`src/rtl/cmp_pipe_pkg.sv`:
```
// Shared types for the pipelined comparator: op encoding, stage-1 partial compare
// bundle, and the function that folds the partials into the final result.
package cmp_pipe_pkg;

  localparam int CMP_PIPE_MAX_STAGES = 4;

  typedef enum logic [2:0] {
    CMP_NO  = 3'd0,
    CMP_EQ  = 3'd1,
    CMP_NE  = 3'd2,
    CMP_LT  = 3'd3,
    CMP_GE  = 3'd4,
    CMP_LTU = 3'd5,
    CMP_GEU = 3'd6
  } cmp_op_enum;

  typedef struct packed {
    logic hi_eq;
    logic hi_lt_s;
    logic hi_lt_u;
    logic lo_eq;
    logic lo_lt_u;
  } cmp_partial_t;

  // Only the high half carries the sign; the low half is always an unsigned compare.
  function automatic logic cmp_combine(input cmp_partial_t p, input cmp_op_enum op);
    logic eq;
    logic lt;
    logic ltu;
    logic res;
    eq  = p.hi_eq & p.lo_eq;
    ltu = p.hi_lt_u | (p.hi_eq & p.lo_lt_u);
    lt  = p.hi_lt_s | (p.hi_eq & p.lo_lt_u);
    case (op)
      CMP_EQ:  res = eq;
      CMP_NE:  res = ~eq;
      CMP_LT:  res = lt;
      CMP_GE:  res = ~lt;
      CMP_LTU: res = ltu;
      CMP_GEU: res = ~ltu;
      default: res = 1'b0;
    endcase
    return res;
  endfunction

endpackage

```
`src/rtl/cmp_pipe_slice.sv`:
```
// One elastic register stage: holds a valid bit and a payload, accepts when empty or
// when the downstream stage takes its current content; flush clears the valid bit.
module cmp_pipe_slice #(
  parameter int PAYLOAD_W = 8
) (
  input  logic                 clk,
  input  logic                 rst,
  input  logic                 flush,
  input  logic                 in_valid,
  output logic                 in_ready,
  input  logic [PAYLOAD_W-1:0] in_data,
  output logic                 out_valid,
  input  logic                 out_ready,
  output logic [PAYLOAD_W-1:0] out_data
);

  logic                 v_q;
  logic                 v_d;
  logic [PAYLOAD_W-1:0] data_q;
  logic [PAYLOAD_W-1:0] data_d;
  logic                 adv;

  // NOTE: every always_comb output gets a default first so no path leaves it unassigned (no latch).
  always_comb begin
    adv    = !v_q || out_ready;
    v_d    = v_q;
    data_d = data_q;
    if (adv) begin
      v_d = in_valid;
      if (in_valid) begin
        data_d = in_data;
      end
    end
    if (flush) begin
      v_d = 1'b0;
    end
  end

  // NOTE: payload is reset too, so the decoded result and tag read zero straight out of reset.
  always_ff @(posedge clk or posedge rst) begin
    if (rst) begin
      v_q    <= 1'b0;
      data_q <= '0;
    end else begin
      // NOTE: sequential state uses non-blocking assignments only.
      v_q    <= v_d;
      data_q <= data_d;
    end
  end

  assign in_ready  = adv;
  assign out_valid = v_q;
  assign out_data  = data_q;

endmodule

```
`src/rtl/cmp_pipe.sv`:
```
// Pipelined WIDTH-bit comparator with valid/ready handshake, tag pass-through and flush.
// Optional min/max output enabled by defining CMP_MINMAX_EN.
module cmp_pipe
  import cmp_pipe_pkg::*;
#(
  parameter int WIDTH  = 64,
  parameter int STAGES = 2,
  parameter int TAG_W  = 5
) (
  input  logic             clk,
  input  logic             rst,
  input  logic             flush,
  input  logic             in_valid,
  output logic             in_ready,
  input  logic [WIDTH-1:0] in_a,
  input  logic [WIDTH-1:0] in_b,
  input  cmp_op_enum       in_op,
  input  logic [TAG_W-1:0] in_tag,
  output logic             out_valid,
  input  logic             out_ready,
  output logic             out_res,
  output logic [TAG_W-1:0] out_tag,
  output logic             busy
`ifdef CMP_MINMAX_EN
  ,
  output logic [WIDTH-1:0] out_minmax
`endif
);

  localparam int HALF     = WIDTH / 2;
  localparam int OP_W     = $bits(cmp_op_enum);
  localparam int PART_W   = $bits(cmp_partial_t);
  localparam int OP_LSB   = PART_W;
  localparam int TAG_LSB  = OP_LSB + OP_W;
`ifdef CMP_MINMAX_EN
  localparam int OPND_LSB  = TAG_LSB + TAG_W;
  localparam int PAYLOAD_W = OPND_LSB + 2 * WIDTH;
`else
  localparam int PAYLOAD_W = TAG_LSB + TAG_W;
`endif

  if (WIDTH < 8 || (WIDTH % 2) != 0) begin : g_bad_width
    $error("cmp_pipe: WIDTH must be even and >= 8");
  end
  if (STAGES < 1 || STAGES > CMP_PIPE_MAX_STAGES) begin : g_bad_stages
    $error("cmp_pipe: STAGES out of range");
  end

  cmp_partial_t         s1_part;
  logic [PAYLOAD_W-1:0] s1_payload;

  // The half-word compares are the only wide logic; doing them before the first
  // register keeps the output combine down to a couple of gates.
  always_comb begin
    s1_part         = '0;
    s1_part.hi_eq   = in_a[WIDTH-1:HALF] == in_b[WIDTH-1:HALF];
    s1_part.hi_lt_s = $signed(in_a[WIDTH-1:HALF]) < $signed(in_b[WIDTH-1:HALF]);
    s1_part.hi_lt_u = in_a[WIDTH-1:HALF] < in_b[WIDTH-1:HALF];
    s1_part.lo_eq   = in_a[HALF-1:0] == in_b[HALF-1:0];
    s1_part.lo_lt_u = in_a[HALF-1:0] < in_b[HALF-1:0];
`ifdef CMP_MINMAX_EN
    s1_payload = {in_a, in_b, in_tag, in_op, s1_part};
`else
    s1_payload = {in_tag, in_op, s1_part};
`endif
  end

  logic [STAGES-1:0] v_all;

  for (genvar k = 0; k < STAGES; k++) begin : g_stage
    logic                 us_valid;
    logic [PAYLOAD_W-1:0] us_data;
    logic                 ds_ready;
    logic                 s_ready;
    logic                 s_valid;
    logic [PAYLOAD_W-1:0] s_data;

    if (k == 0) begin : g_first
      assign us_valid = in_valid;
      assign us_data  = s1_payload;
    end else begin : g_pass
      assign us_valid = g_stage[k-1].s_valid;
      assign us_data  = g_stage[k-1].s_data;
    end

    if (k == STAGES - 1) begin : g_last
      assign ds_ready = out_ready;
    end else begin : g_mid
      assign ds_ready = g_stage[k+1].s_ready;
    end

    cmp_pipe_slice #(
      .PAYLOAD_W(PAYLOAD_W)
    ) u_slice (
      .clk      (clk),
      .rst      (rst),
      .flush    (flush),
      .in_valid (us_valid),
      .in_ready (s_ready),
      .in_data  (us_data),
      .out_valid(s_valid),
      .out_ready(ds_ready),
      .out_data (s_data)
    );

    assign v_all[k] = s_valid;
  end

  logic [PAYLOAD_W-1:0] last_data;
  cmp_partial_t         last_part;
  cmp_op_enum           last_op;

  assign last_data = g_stage[STAGES-1].s_data;
  assign last_part = cmp_partial_t'(last_data[PART_W-1:0]);
  assign last_op   = cmp_op_enum'(last_data[OP_LSB +: OP_W]);

  assign in_ready  = g_stage[0].s_ready;
  assign out_valid = v_all[STAGES-1];
  assign busy      = |v_all;
  assign out_res   = cmp_combine(last_part, last_op);
  assign out_tag   = last_data[TAG_LSB +: TAG_W];

`ifdef CMP_MINMAX_EN
  logic [WIDTH-1:0] last_a;
  logic [WIDTH-1:0] last_b;

  assign last_b = last_data[OPND_LSB +: WIDTH];
  assign last_a = last_data[OPND_LSB + WIDTH +: WIDTH];

  // Less-than ops pick the min and greater-or-equal ops the max; both reduce to res ? a : b.
  always_comb begin
    out_minmax = last_a;
    if (last_op == CMP_LT || last_op == CMP_LTU || last_op == CMP_GE || last_op == CMP_GEU) begin
      out_minmax = out_res ? last_a : last_b;
    end
  end
`endif

endmodule
```
`config.mk`:
```
export PLATFORM = ihp-sg13g2
export DESIGN_NAME = cmp_pipe
export DESIGN_NICKNAME = d
export VERILOG_FILES = /design/src/rtl/cmp_pipe_pkg.sv /design/src/rtl/cmp_pipe_slice.sv /design/src/rtl/cmp_pipe.sv
export SDC_FILE = /design/constraint.sdc
export NUM_CORES = 1
export LEC_CHECK = 0
export BUFFER_PORTS_ARGS = -buffer_cell sg13g2_buf_2
export CORE_MARGIN = 20
export CORE_UTILIZATION = 25
export DETAILED_ROUTE_END_ITERATION = 8
export PLACE_DENSITY_LB_ADDON = 0.2
export SLEW_MARGIN = 30
export SYNTH_ARGS = -nofsm -noshare
export SYNTH_HDL_FRONTEND = slang
export SYNTH_HIERARCHICAL = 1
export SYNTH_SLANG_ARGS = --single-unit
```
`constraint.sdc`:
```
create_clock -name clk -period 4.3 [get_ports clk]
set_input_delay 1.075 -clock clk [delete_from_list [all_inputs] [get_ports clk]]
set_output_delay 1.075 -clock clk [all_outputs]
set_load 0.05 [all_outputs]
```
==> reports/metrics.cfg, run 1 <==
[outcome]
status = complete, no violations

[critical_path]
criticalPathCategory = input port to output pin
critPathTopFamily = simple AND/OR/NAND/NOR gates
rrSetupSlack_ns = 3.23
crit_chain = buf_2 -> nand2b_2 -> nand2b_2 -> buf_2
path_max_fanout = 3
worstPathRequired_ns = 3.22
worstSetupStartpointType = input port
slowest_delay_ns = 0.15
crit_arrival_ns = 1.52
endpoint_kind = output pin
cp.buffers_inverters = 2
crit_path_top_delay_cell = buf_2

[floorplanning]
die_y_microns = 187
taps = 0
die_w_microns = 187
dieArea_sq_um = 35100
rows = 38
core_region_area_sq_um = 21100
io_pins = 150
initial_core_util_pct = 25.8

[cells_and_area]
fin_area_sq_um = 6880
post-route-util_pct = 32.6
n_antenna_cell = 0
drive_above_1_share_pct = 30.7
syn_to_final_growth_pct = 26.6
finalNetCount = 720

[global_routing]
grt_pass1_vias = 3550
track_usage_pct = 5.31
grt_pass1_wl_microns = 22200
antenna_found_initial = 0
grt_max_degree = 9
grt_overflow = 0

[route]
vias_per_cell = 5.64
ant_nets = 0
drcViolationCount = 0
drt_wl_total_microns = 14100
route.vias.total = 3253
wl_metal2_microns = 7390
route.metal3.wl_microns = 6540
drtIter0Drc = 150
drtPass1Iterations = 6
wire_per_inst_microns = 24.4
wl_metal4_microns = 128

[place]
port_buffers = 149
placed_area_sq_um = 6760
dp_hpwl_microns = 12600
gp_congestion = 0.589

[clock_tree]
clk_path_buf_depth = 2
cts_tree = done
cts_max_level = 2
postCtsResizedCells = 0
path_clk_slew_ns = 0.03
cts_root_buffer = buf_8
cts_buffers = 5
cts_sinks = 28
ctsHoldBuffers = 0
clk_latency_ns = 0.14
post_cts.repair.setup_buffers = 0

[logic_synthesis]
netlist_top_cells_count = inv_1 (44), nand2b_1 (38), nor2b_1 (38), o21ai_1 (32), a21oi_1 (31)
synth.most_common_cell = inv_1
yosys.area.top_type_share_pct = 25.2
syn_inst = 422
ys_seq_elements = 28
syn_nets = 563
yosysUniqueCellTypes = 35
syn-cell-area_sq_um = 5440
yosys_warnings = 5
synth_area_leaders = dfrbpq_1 (25%), mux2_1 (6.7%), nand2b_1 (6.3%), nor2b_1 (6.3%), o21ai_1 (5.3%)
ys_seq_area_share_pct = 25.2
syn_avg_cell_area_sq_um = 12.9
synth_area_leader_cell = dfrbpq_1
synth_flop_cell = dfrbpq_1

[power_and_ir_drop]
max-vdd-ir-drop_v = 0.00104
leakage_nw = 914
p_per_area_nw_per_um2 = 116

[timing]
setup-tns-final_ns = 0
setup_viol_count_final = 0
fmax_mhz = 385
rsz0062_at_grt = no
drv_fanout = 0
final_max_slew_viol_count = 0
finClkSkew_ns = 0.00278
relSlewSlack_pct = 90.1
post-route-period-util_pct = 60.5
hold_viol = 0
worst_pin_slew_ns = 0.248
period_needed_ns = 2.60

[job]
drv_cap = 0

[worst_hold_path]
min_path_type = flop to flop

==> final cells by class <==
| type | count | area (sq um) |
|---|---|---|
| clock buffers | 5 | 118 |
| fillers | 1466 | 14200 |
| inverters | 45 | 247 |
| multi-input cells | 346 | 3760 |
| flip-flops and latches | 28 | 1370 |
| repair buffers | 153 | 1380 |
==> per-layer routing <==
| metal | GRT usage, % | share of wire [%] | vias up |
|---|---|---|---|
| Metal5 | 0 | 0.036 | - |
| Metal4 | 0 | 0.91 | 2 |
| Metal3 | 9.02 | 47 | 33 |
| Metal2 | 12.6 | 53 | 1414 |
| Metal1 | - | - | 1804 |
==> path summary, 6_finish.rpt <==
path,from,endpoint,cells after the start
max,out_ready,in_ready,4
max reg2reg,g_stage[1].u_slice/out_valid,g_stage[0].u_slice/out_data[4],5
min in group asynchronous,rst,g_stage[0].u_slice/out_data[9],2
min,g_stage[0].u_slice/out_data[7],g_stage[1].u_slice/out_data[7],1
max in group asynchronous,rst,g_stage[0].u_slice/out_data[3],3
min reg2reg,g_stage[0].u_slice/out_data[7],g_stage[1].u_slice/out_data[7],1
==> layout by cell type (no fill, tap or decap), drive strengths merged <==
cell type / count
buf: 158
inv: 45
nor2b: 41
nand2b: 40
o21ai: 32
a21oi: 32
nand2: 30
dfrbpq: 28
mux2: 26
nor2: 21
nor4: 16
xnor2: 15
nor3: 15
xor2: 14
a221oi: 13
nand4: 11
nand3: 7
nand3b: 7
a21o: 6
a22oi: 6
and3: 4
or2: 3
and2: 3
or4: 2
and4: 1
or3: 1
==> power by group <==
group	total, W	internal (W)	switching [W]
clock network	0.000146	0.0000859	0.0000588
logic	0.000242	0.000120	0.000122
registers	0.000411	0.000397	0.0000147
total	0.000799	0.000603	0.000196
==> sequential cells by signal, summed over array words and instances (netlist names) <==
register,cells
g_stage.u_slice/out_data,26
g_stage.u_slice/out_valid,2
==> kinds of logic after synthesis <==
family	count (synthesis)	share of synthesized area, %
AO/OA/AOI/OAI	89	16.9
XOR/XNOR	29	7.74
multiplexers	26	8.88
buffers and inverters	48	5.54
AND/OR/NAND/NOR	202	35.7
flip-flops	28	25.2
==> per-stage QoR <==
stage / setup slack [ns] / power, W / cells / hold slack (ns)
final: 1.70 / 0.000799 / 577 / 0.314
after global routing: 1.66 / 0.000840 / 577 / 0.330
after CTS: 1.69 / 0.000805 / 577 / 0.315
after detailed placement: 1.69 / 0.000659 / 572 / 0.311
after global placement: 1.71 / 0.000655 / 572 / 0.308
after floorplan: 1.81 / 0.000564 / 422 / 0.299
Note: power is estimated with default switching activity, not from simulation.
==> run 2, diff against run 1 <==
==> constraint.sdc (replaced) <==
create_clock -name clk -period 2.2 [get_ports clk]
set_input_delay 0.55 -clock clk [delete_from_list [all_inputs] [get_ports clk]]
set_output_delay 0.55 -clock clk [all_outputs]
set_load 0.05 [all_outputs]
==> run 2 against run 1 <==
Hold slack gained 0.0012 ns; final cell count grew 0.17%; first-iteration DRC count shrank 27%; setup slack lost 1.3 ns; sequential power grew 96%; utilization is essentially flat; flip-flop and latch count is the same; clock skew shrank 0.00071 ns.
==> reports/metrics.cfg, run 2 (synthesized netlist as in run 1, its figures left out) <==
[global_routing]
grt_max_degree = 9  ; unchanged
grt_pass1_vias = 3548  ; -0.056%
grt_pass1_wl_microns = 22100  ; -0.72%
antenna_found_initial = 0  ; unchanged
track_usage_pct = 5.30  ; -0.0055 points
grt_overflow = 0  ; unchanged

[route]
drtIter0Drc = 109  ; -27%
vias_per_cell = 5.64  ; about the same
route.vias.total = 3260  ; +0.22%
drtPass1Iterations = 4  ; -2
ant_nets = 0  ; unchanged
route.metal3.wl_microns = 6520  ; -0.32%
wire_per_inst_microns = 24.3  ; -0.14%
drcViolationCount = 0  ; unchanged
wl_metal4_microns = 84  ; -34%
drt_wl_total_microns = 14100  ; about the same
wl_metal2_microns = 7460  ; +1.0%

[power_and_ir_drop]
combPwrFrac_pct = 30.4  ; about the same
p_sw_w = 0.000380  ; +94%
p_clk_share_pct = 18.0  ; -0.2 points
p_int_w = 0.00118  ; +96%
finalPower_w = 0.00156  ; +95%
p_seq_share_pct = 51.6  ; about the same
leakage_nw = 915  ; about the same
power.share.switching_pct = 24.4  ; -0.096 points
max-vdd-ir-drop_v = 0.00308  ; +200%
p_per_area_nw_per_um2 = 226  ; +95%

[clock_tree]
cts_max_level = 2  ; unchanged
cts_sinks = 28  ; unchanged
clk_latency_ns = 0.14  ; about the same
clk_path_buf_depth = 2  ; unchanged
path_clk_slew_ns = 0.03  ; about the same
ctsHoldBuffers = 0  ; unchanged
cts_root_buffer = buf_8
cts_buffers = 5  ; unchanged
postCtsResizedCells = 0  ; unchanged
post_cts.repair.setup_buffers = 0  ; unchanged
cts_tree = done

[critical_path]
worstPathRequired_ns = 2.23  ; -0.99 ns
endpoint_kind = flop
criticalPathCategory = input port to flop
crit_chain = buf_2 -> xor2_1 -> or4_1 -> nor4_2 -> nand3_1 -> nor3_2 -> nand2_2 -> a21oi_2 -> o21ai_1 -> mux2_1
path_max_fanout = 5  ; +2
worstSetupStartpointType = input port
crit_path_top_delay_cell = or4_1
crit_arrival_ns = 1.79  ; +0.27 ns
cp.buffers_inverters = 1  ; -1
critPathTopFamily = simple AND/OR/NAND/NOR gates
slowest_delay_ns = 0.22  ; +0.07 ns

[timing]
period_needed_ns = 1.76
setup-tns-final_ns = 0  ; unchanged
drv_fanout = 0  ; unchanged
worst_pin_slew_ns = 0.243  ; -0.00490 ns
post-route-period-util_pct = 80.0
rsz0062_at_grt = no
setup_viol_count_final = 0  ; unchanged
final_max_slew_viol_count = 0  ; unchanged
setup_slack_ns = 0.439  ; -1.26 ns
relSlewSlack_pct = 90.3  ; +0.20 points
hold_viol = 0  ; unchanged
finClkSkew_ns = 0.00207  ; -0.000708 ns
fmax_mhz = 568

[cells_and_area]
post-route-util_pct = 32.6  ; +0.034 points
fin_area_sq_um = 6890  ; +0.11%
largest_register_ffs = 26  ; unchanged
finalNetCount = 721  ; +0.14%
syn_to_final_growth_pct = 26.7
layout_commonest_cell = buf_2
fillers = 1455  ; -0.75%
drive_above_1_share_pct = 30.6  ; -0.053 points
n_antenna_cell = 0  ; unchanged
layout_common_cells = buf_2 (149), inv_1 (44), nor2b_1 (38), nand2b_1 (38), o21ai_1 (32)

[floorplanning]
dieArea_sq_um = 35100  ; unchanged
taps = 0  ; unchanged
io_pins = 150  ; unchanged
core_region_area_sq_um = 21100  ; unchanged
die_w_microns = 187  ; unchanged
rows = 38  ; unchanged
die_y_microns = 187  ; unchanged
initial_core_util_pct = 25.8  ; unchanged

[place]
port_buffers = 149  ; unchanged
detailedPlace.worstSlack_ns = 0.289  ; -1.40 ns
dp_hpwl_microns = 12600  ; +0.43%
placed_area_sq_um = 6770  ; +0.11%
gp_congestion = 0.596  ; +1.1%

[job]
drv_cap = 0  ; unchanged

[worst_hold_path]
min_path_type = flop to flop

[outcome]
status = complete, no violations

run 2: worst paths after layout:
check / startpoint / end / slack, ns / cells after the start
setup / recovery: in_a[60] / g_stage[0].u_slice/out_data[3] / 0.44 / 10
hold / removal: g_stage[0].u_slice/out_data[6] / g_stage[1].u_slice/out_data[6] / 0.32 / 1
setup reg to reg: g_stage[1].u_slice/out_valid / g_stage[0].u_slice/out_data[3] / 1.11 / 5
hold reg to reg: g_stage[0].u_slice/out_data[6] / g_stage[1].u_slice/out_data[6] / 0.32 / 1
max in group asynchronous: rst / g_stage[1].u_slice/out_data[3] / 1.05 / 4
min in group asynchronous: rst / g_stage[1].u_slice/out_valid / 0.73 / 2
run 2: final cells by class:
type / count / area (sq um) / share of cell area, %
clock buffers: 5 / 118 / 1.71
repair buffers: 154 / 1390 / 20.2
flip-flops and latches: 28 / 1370 / 19.9
inverters: 45 / 247 / 3.58
multi-input cells: 346 / 3760 / 54.6
run 2: stage by stage:
| step | hold WS (ns) | std cells |
|---|---|---|
| final | 0.315 | 578 |
| after global routing | 0.330 | 578 |
| after CTS | 0.317 | 578 |
| after detailed placement | 0.307 | 573 |
| after global placement | 0.311 | 573 |
| after floorplan | 0.299 | 422 |
run 2: per-layer routing:
| layer | GRT usage (%) | up-vias | share of wire [%] |
|---|---|---|---|
| Metal1 | - | 1809 | - |
| Metal3 | 8.99 | 28 | 46 |
| Metal5 | 0 | - | 0 |
| Metal4 | 0 | 0 | 0.60 |
| Metal2 | 12.6 | 1423 | 53 |
run 2: power by group through the flow:
stage                     registers (W)  logic, W  clock network (W)
after floorplan                0.000837  0.000265                  0
after global placement         0.000812  0.000471                  0
after detailed placement       0.000812  0.000477                  0
after CTS                      0.000807  0.000479           0.000286
after global routing           0.000813  0.000522           0.000302
final                          0.000805  0.000474           0.000280
==> run 3, diff against run 2 <==
==> constraint.sdc (replaced) <==
create_clock -name clk -period 1.7 [get_ports clk]
set_input_delay 0.425 -clock clk [delete_from_list [all_inputs] [get_ports clk]]
set_output_delay 0.425 -clock clk [all_outputs]
set_load 0.05 [all_outputs]
==> run 3 against run 2 <==
Routed wire length grew 1.9%; critical endpoint unchanged; register-to-register slack lost 0.40 ns; critical path type unchanged; largest power group unchanged; flip-flop and latch count is the same; final cell count grew 3.8%.
==> reports/metrics.cfg, run 3 (synthesized netlist as in run 1, its figures left out) <==
[outcome]
status = complete, no violations

[critical_path]
criticalPathCategory = input port to flop
reg2reg_depth = 5  ; unchanged
worstSetupStartpointType = input port
endpoint_kind = flop
crit_arrival_ns = 1.60  ; -0.19 ns
path_max_fanout = 2  ; -3
slowest_delay_ns = 0.19  ; -0.03 ns
crit_chain = buf_2 -> xnor2_1 -> nand4_1 -> nor4_2 -> nand3_1 -> nor3_2 -> nand2_2 -> a21oi_2 -> o21ai_1 -> mux2_1
crit_path_top_delay_cell = nand4_1
critPathTopFamily = simple AND/OR/NAND/NOR gates
r2r_start = g_stage[1].u_slice/out_valid
worstPathRequired_ns = 1.73  ; -0.50 ns
cp.buffers_inverters = 1  ; unchanged
cp.depth = 10  ; unchanged
critPathLaunch = in_b[58]

[clock_tree]
cts_tree = done
clk_path_buf_depth = 2  ; unchanged
path_clk_slew_ns = 0.03  ; about the same
ctsHoldBuffers = 0  ; unchanged
post_cts.repair.setup_buffers = 0  ; unchanged
cts_root_buffer = buf_8
clk_latency_ns = 0.14  ; about the same
cts_buffers = 5  ; unchanged
cts_max_level = 2  ; unchanged
postCtsResizedCells = 0  ; unchanged
cts_sinks = 28  ; unchanged

[cells_and_area]
fillers = 1456  ; +0.069%
layout_commonest_cell = buf_2
n_antenna_cell = 0  ; unchanged
seq_area_sq_um = 1370  ; unchanged
drive_above_1_share_pct = 29.7  ; -0.96 points
finalNetCount = 743  ; +3.1%
layout_common_cells = buf_2 (150), inv_1 (44), nor2b_1 (38), nand2b_1 (38), o21ai_1 (32)
multi_input_area_sq_um = 3760  ; unchanged
syn_to_final_growth_pct = 29.7
largest_register_ffs = 26  ; unchanged

[route]
drtPass1Iterations = 4  ; unchanged
vias_per_cell = 5.52  ; -2.2%
drt_wl_total_microns = 14300  ; +1.9%
wire_per_inst_microns = 23.9  ; -1.9%
drtIter0Drc = 169  ; +55%
ant_nets = 0  ; unchanged
drcViolationCount = 0  ; unchanged
route.vias.total = 3310  ; +1.5%

[floorplanning]
core_region_area_sq_um = 21100  ; unchanged
taps = 0  ; unchanged
die_y_microns = 187  ; unchanged
die_w_microns = 187  ; unchanged
rows = 38  ; unchanged
io_pins = 150  ; unchanged
dieArea_sq_um = 35100  ; unchanged
initial_core_util_pct = 25.8  ; unchanged

[timing]
rsz0062_at_grt = no
fmax_mhz = 637
post-route-period-util_pct = 92.3
period_needed_ns = 1.57
hold_viol = 0  ; unchanged
worst_pin_slew_ns = 0.277  ; +0.0339 ns
drv_fanout = 0  ; unchanged
relSlewSlack_pct = 88.9  ; -1.4 points
setup-tns-final_ns = 0  ; unchanged
final_max_slew_viol_count = 0  ; unchanged
hold-worst-slack_ns = 0.315  ; -0.000296 ns
finClkSkew_ns = 0.00230  ; +0.000232 ns
setup_viol_count_final = 0  ; unchanged
setup_slack_ns = 0.131  ; -0.309 ns

[worst_hold_path]
holdPathStages = 1  ; unchanged
worstHoldStart = g_stage[0].u_slice/out_data[11]
min_path_type = flop to flop

[global_routing]
grt_pass1_vias = 3566  ; +0.51%
antenna_found_initial = 0  ; unchanged
grt_pass1_wl_microns = 22300  ; +1.3%
grt_overflow = 0  ; unchanged
grt_max_degree = 9  ; unchanged
track_usage_pct = 5.38  ; +0.077 points

[power_and_ir_drop]
p_clk_share_pct = 18.1  ; about the same
leakage_nw = 905  ; -1.1%
p_seq_share_pct = 51.3  ; -0.3 points
p_per_area_nw_per_um2 = 288  ; +27%
p_sw_w = 0.000501  ; +32%
p_int_w = 0.00153  ; +30%
power.share.switching_pct = 24.6  ; +0.27 points
max-vdd-ir-drop_v = 0.00330  ; +7.1%
combPwrFrac_pct = 30.7  ; +0.3 points

[place]
detailedPlace.worstSlack_ns = -0.0164  ; -0.306 ns
dp_hpwl_microns = 12900  ; +2.0%
port_buffers = 149  ; unchanged
gp_congestion = 0.595  ; -0.18%

[job]
drv_cap = 0  ; unchanged

==> run 3: cell count changes in the layout (fill, tap and decap cells not counted) <==
cell | before | now
buf_1 | 5 | 26
buf_2 | 149 | 150
==> run 3: path summary, 6_finish.rpt <==
kind | slack [ns] | to
setup / recovery | 0.13 | g_stage[0].u_slice/out_data[3]
hold / removal | 0.32 | g_stage[0].u_slice/out_data[11]
setup reg to reg | 0.71 | g_stage[0].u_slice/out_data[8]
hold reg to reg | 0.32 | g_stage[0].u_slice/out_data[11]
max in group asynchronous | 0.75 | g_stage[0].u_slice/out_data[2]
min in group asynchronous | 0.62 | g_stage[1].u_slice/out_valid
==> run 3: metrics by stage <==
stage / cell area, sq um / instances / utilization [%] / power (W)
after floorplan: 5440 / 422 / - / 0.00143
after global placement: 6930 / 595 / 32.9 / 0.00167
after detailed placement: 6930 / 595 / 32.9 / 0.00168
after CTS: 7050 / 600 / 33.4 / 0.00205
after global routing: 7050 / 600 / 33.4 / 0.00213
final: 7050 / 600 / 33.4 / 0.00203
==> run 3: final cells by class <==
type | instances | area share [%]
clock buffer | 5 | 1.67
inverter | 45 | 3.50
multi-input combinational | 346 | 53.4
sequential | 28 | 19.5
timing repair buffer | 176 | 22.0
==> run 3: power groups by stage <==
stage / clock (W) / sequential [W] / combinational, W
after floorplan: 0 / 0.00108 / 0.000343
after global placement: 0 / 0.00105 / 0.000618
after detailed placement: 0 / 0.00105 / 0.000628
after CTS: 0.000372 / 0.00105 / 0.000630
after global routing: 0.000396 / 0.00105 / 0.000686
final: 0.000367 / 0.00104 / 0.000624
==> run 3: routing by layer <==
| layer | up-vias | GRT usage, % | wire, microns |
|---|---|---|---|
| Metal1 | 1853 | - | - |
| Metal5 | - | 0 | 0 |
| Metal2 | 1423 | 13.1 | 7650 |
| Metal3 | 34 | 8.91 | 6540 |
| Metal4 | 0 | 0 | 143 |
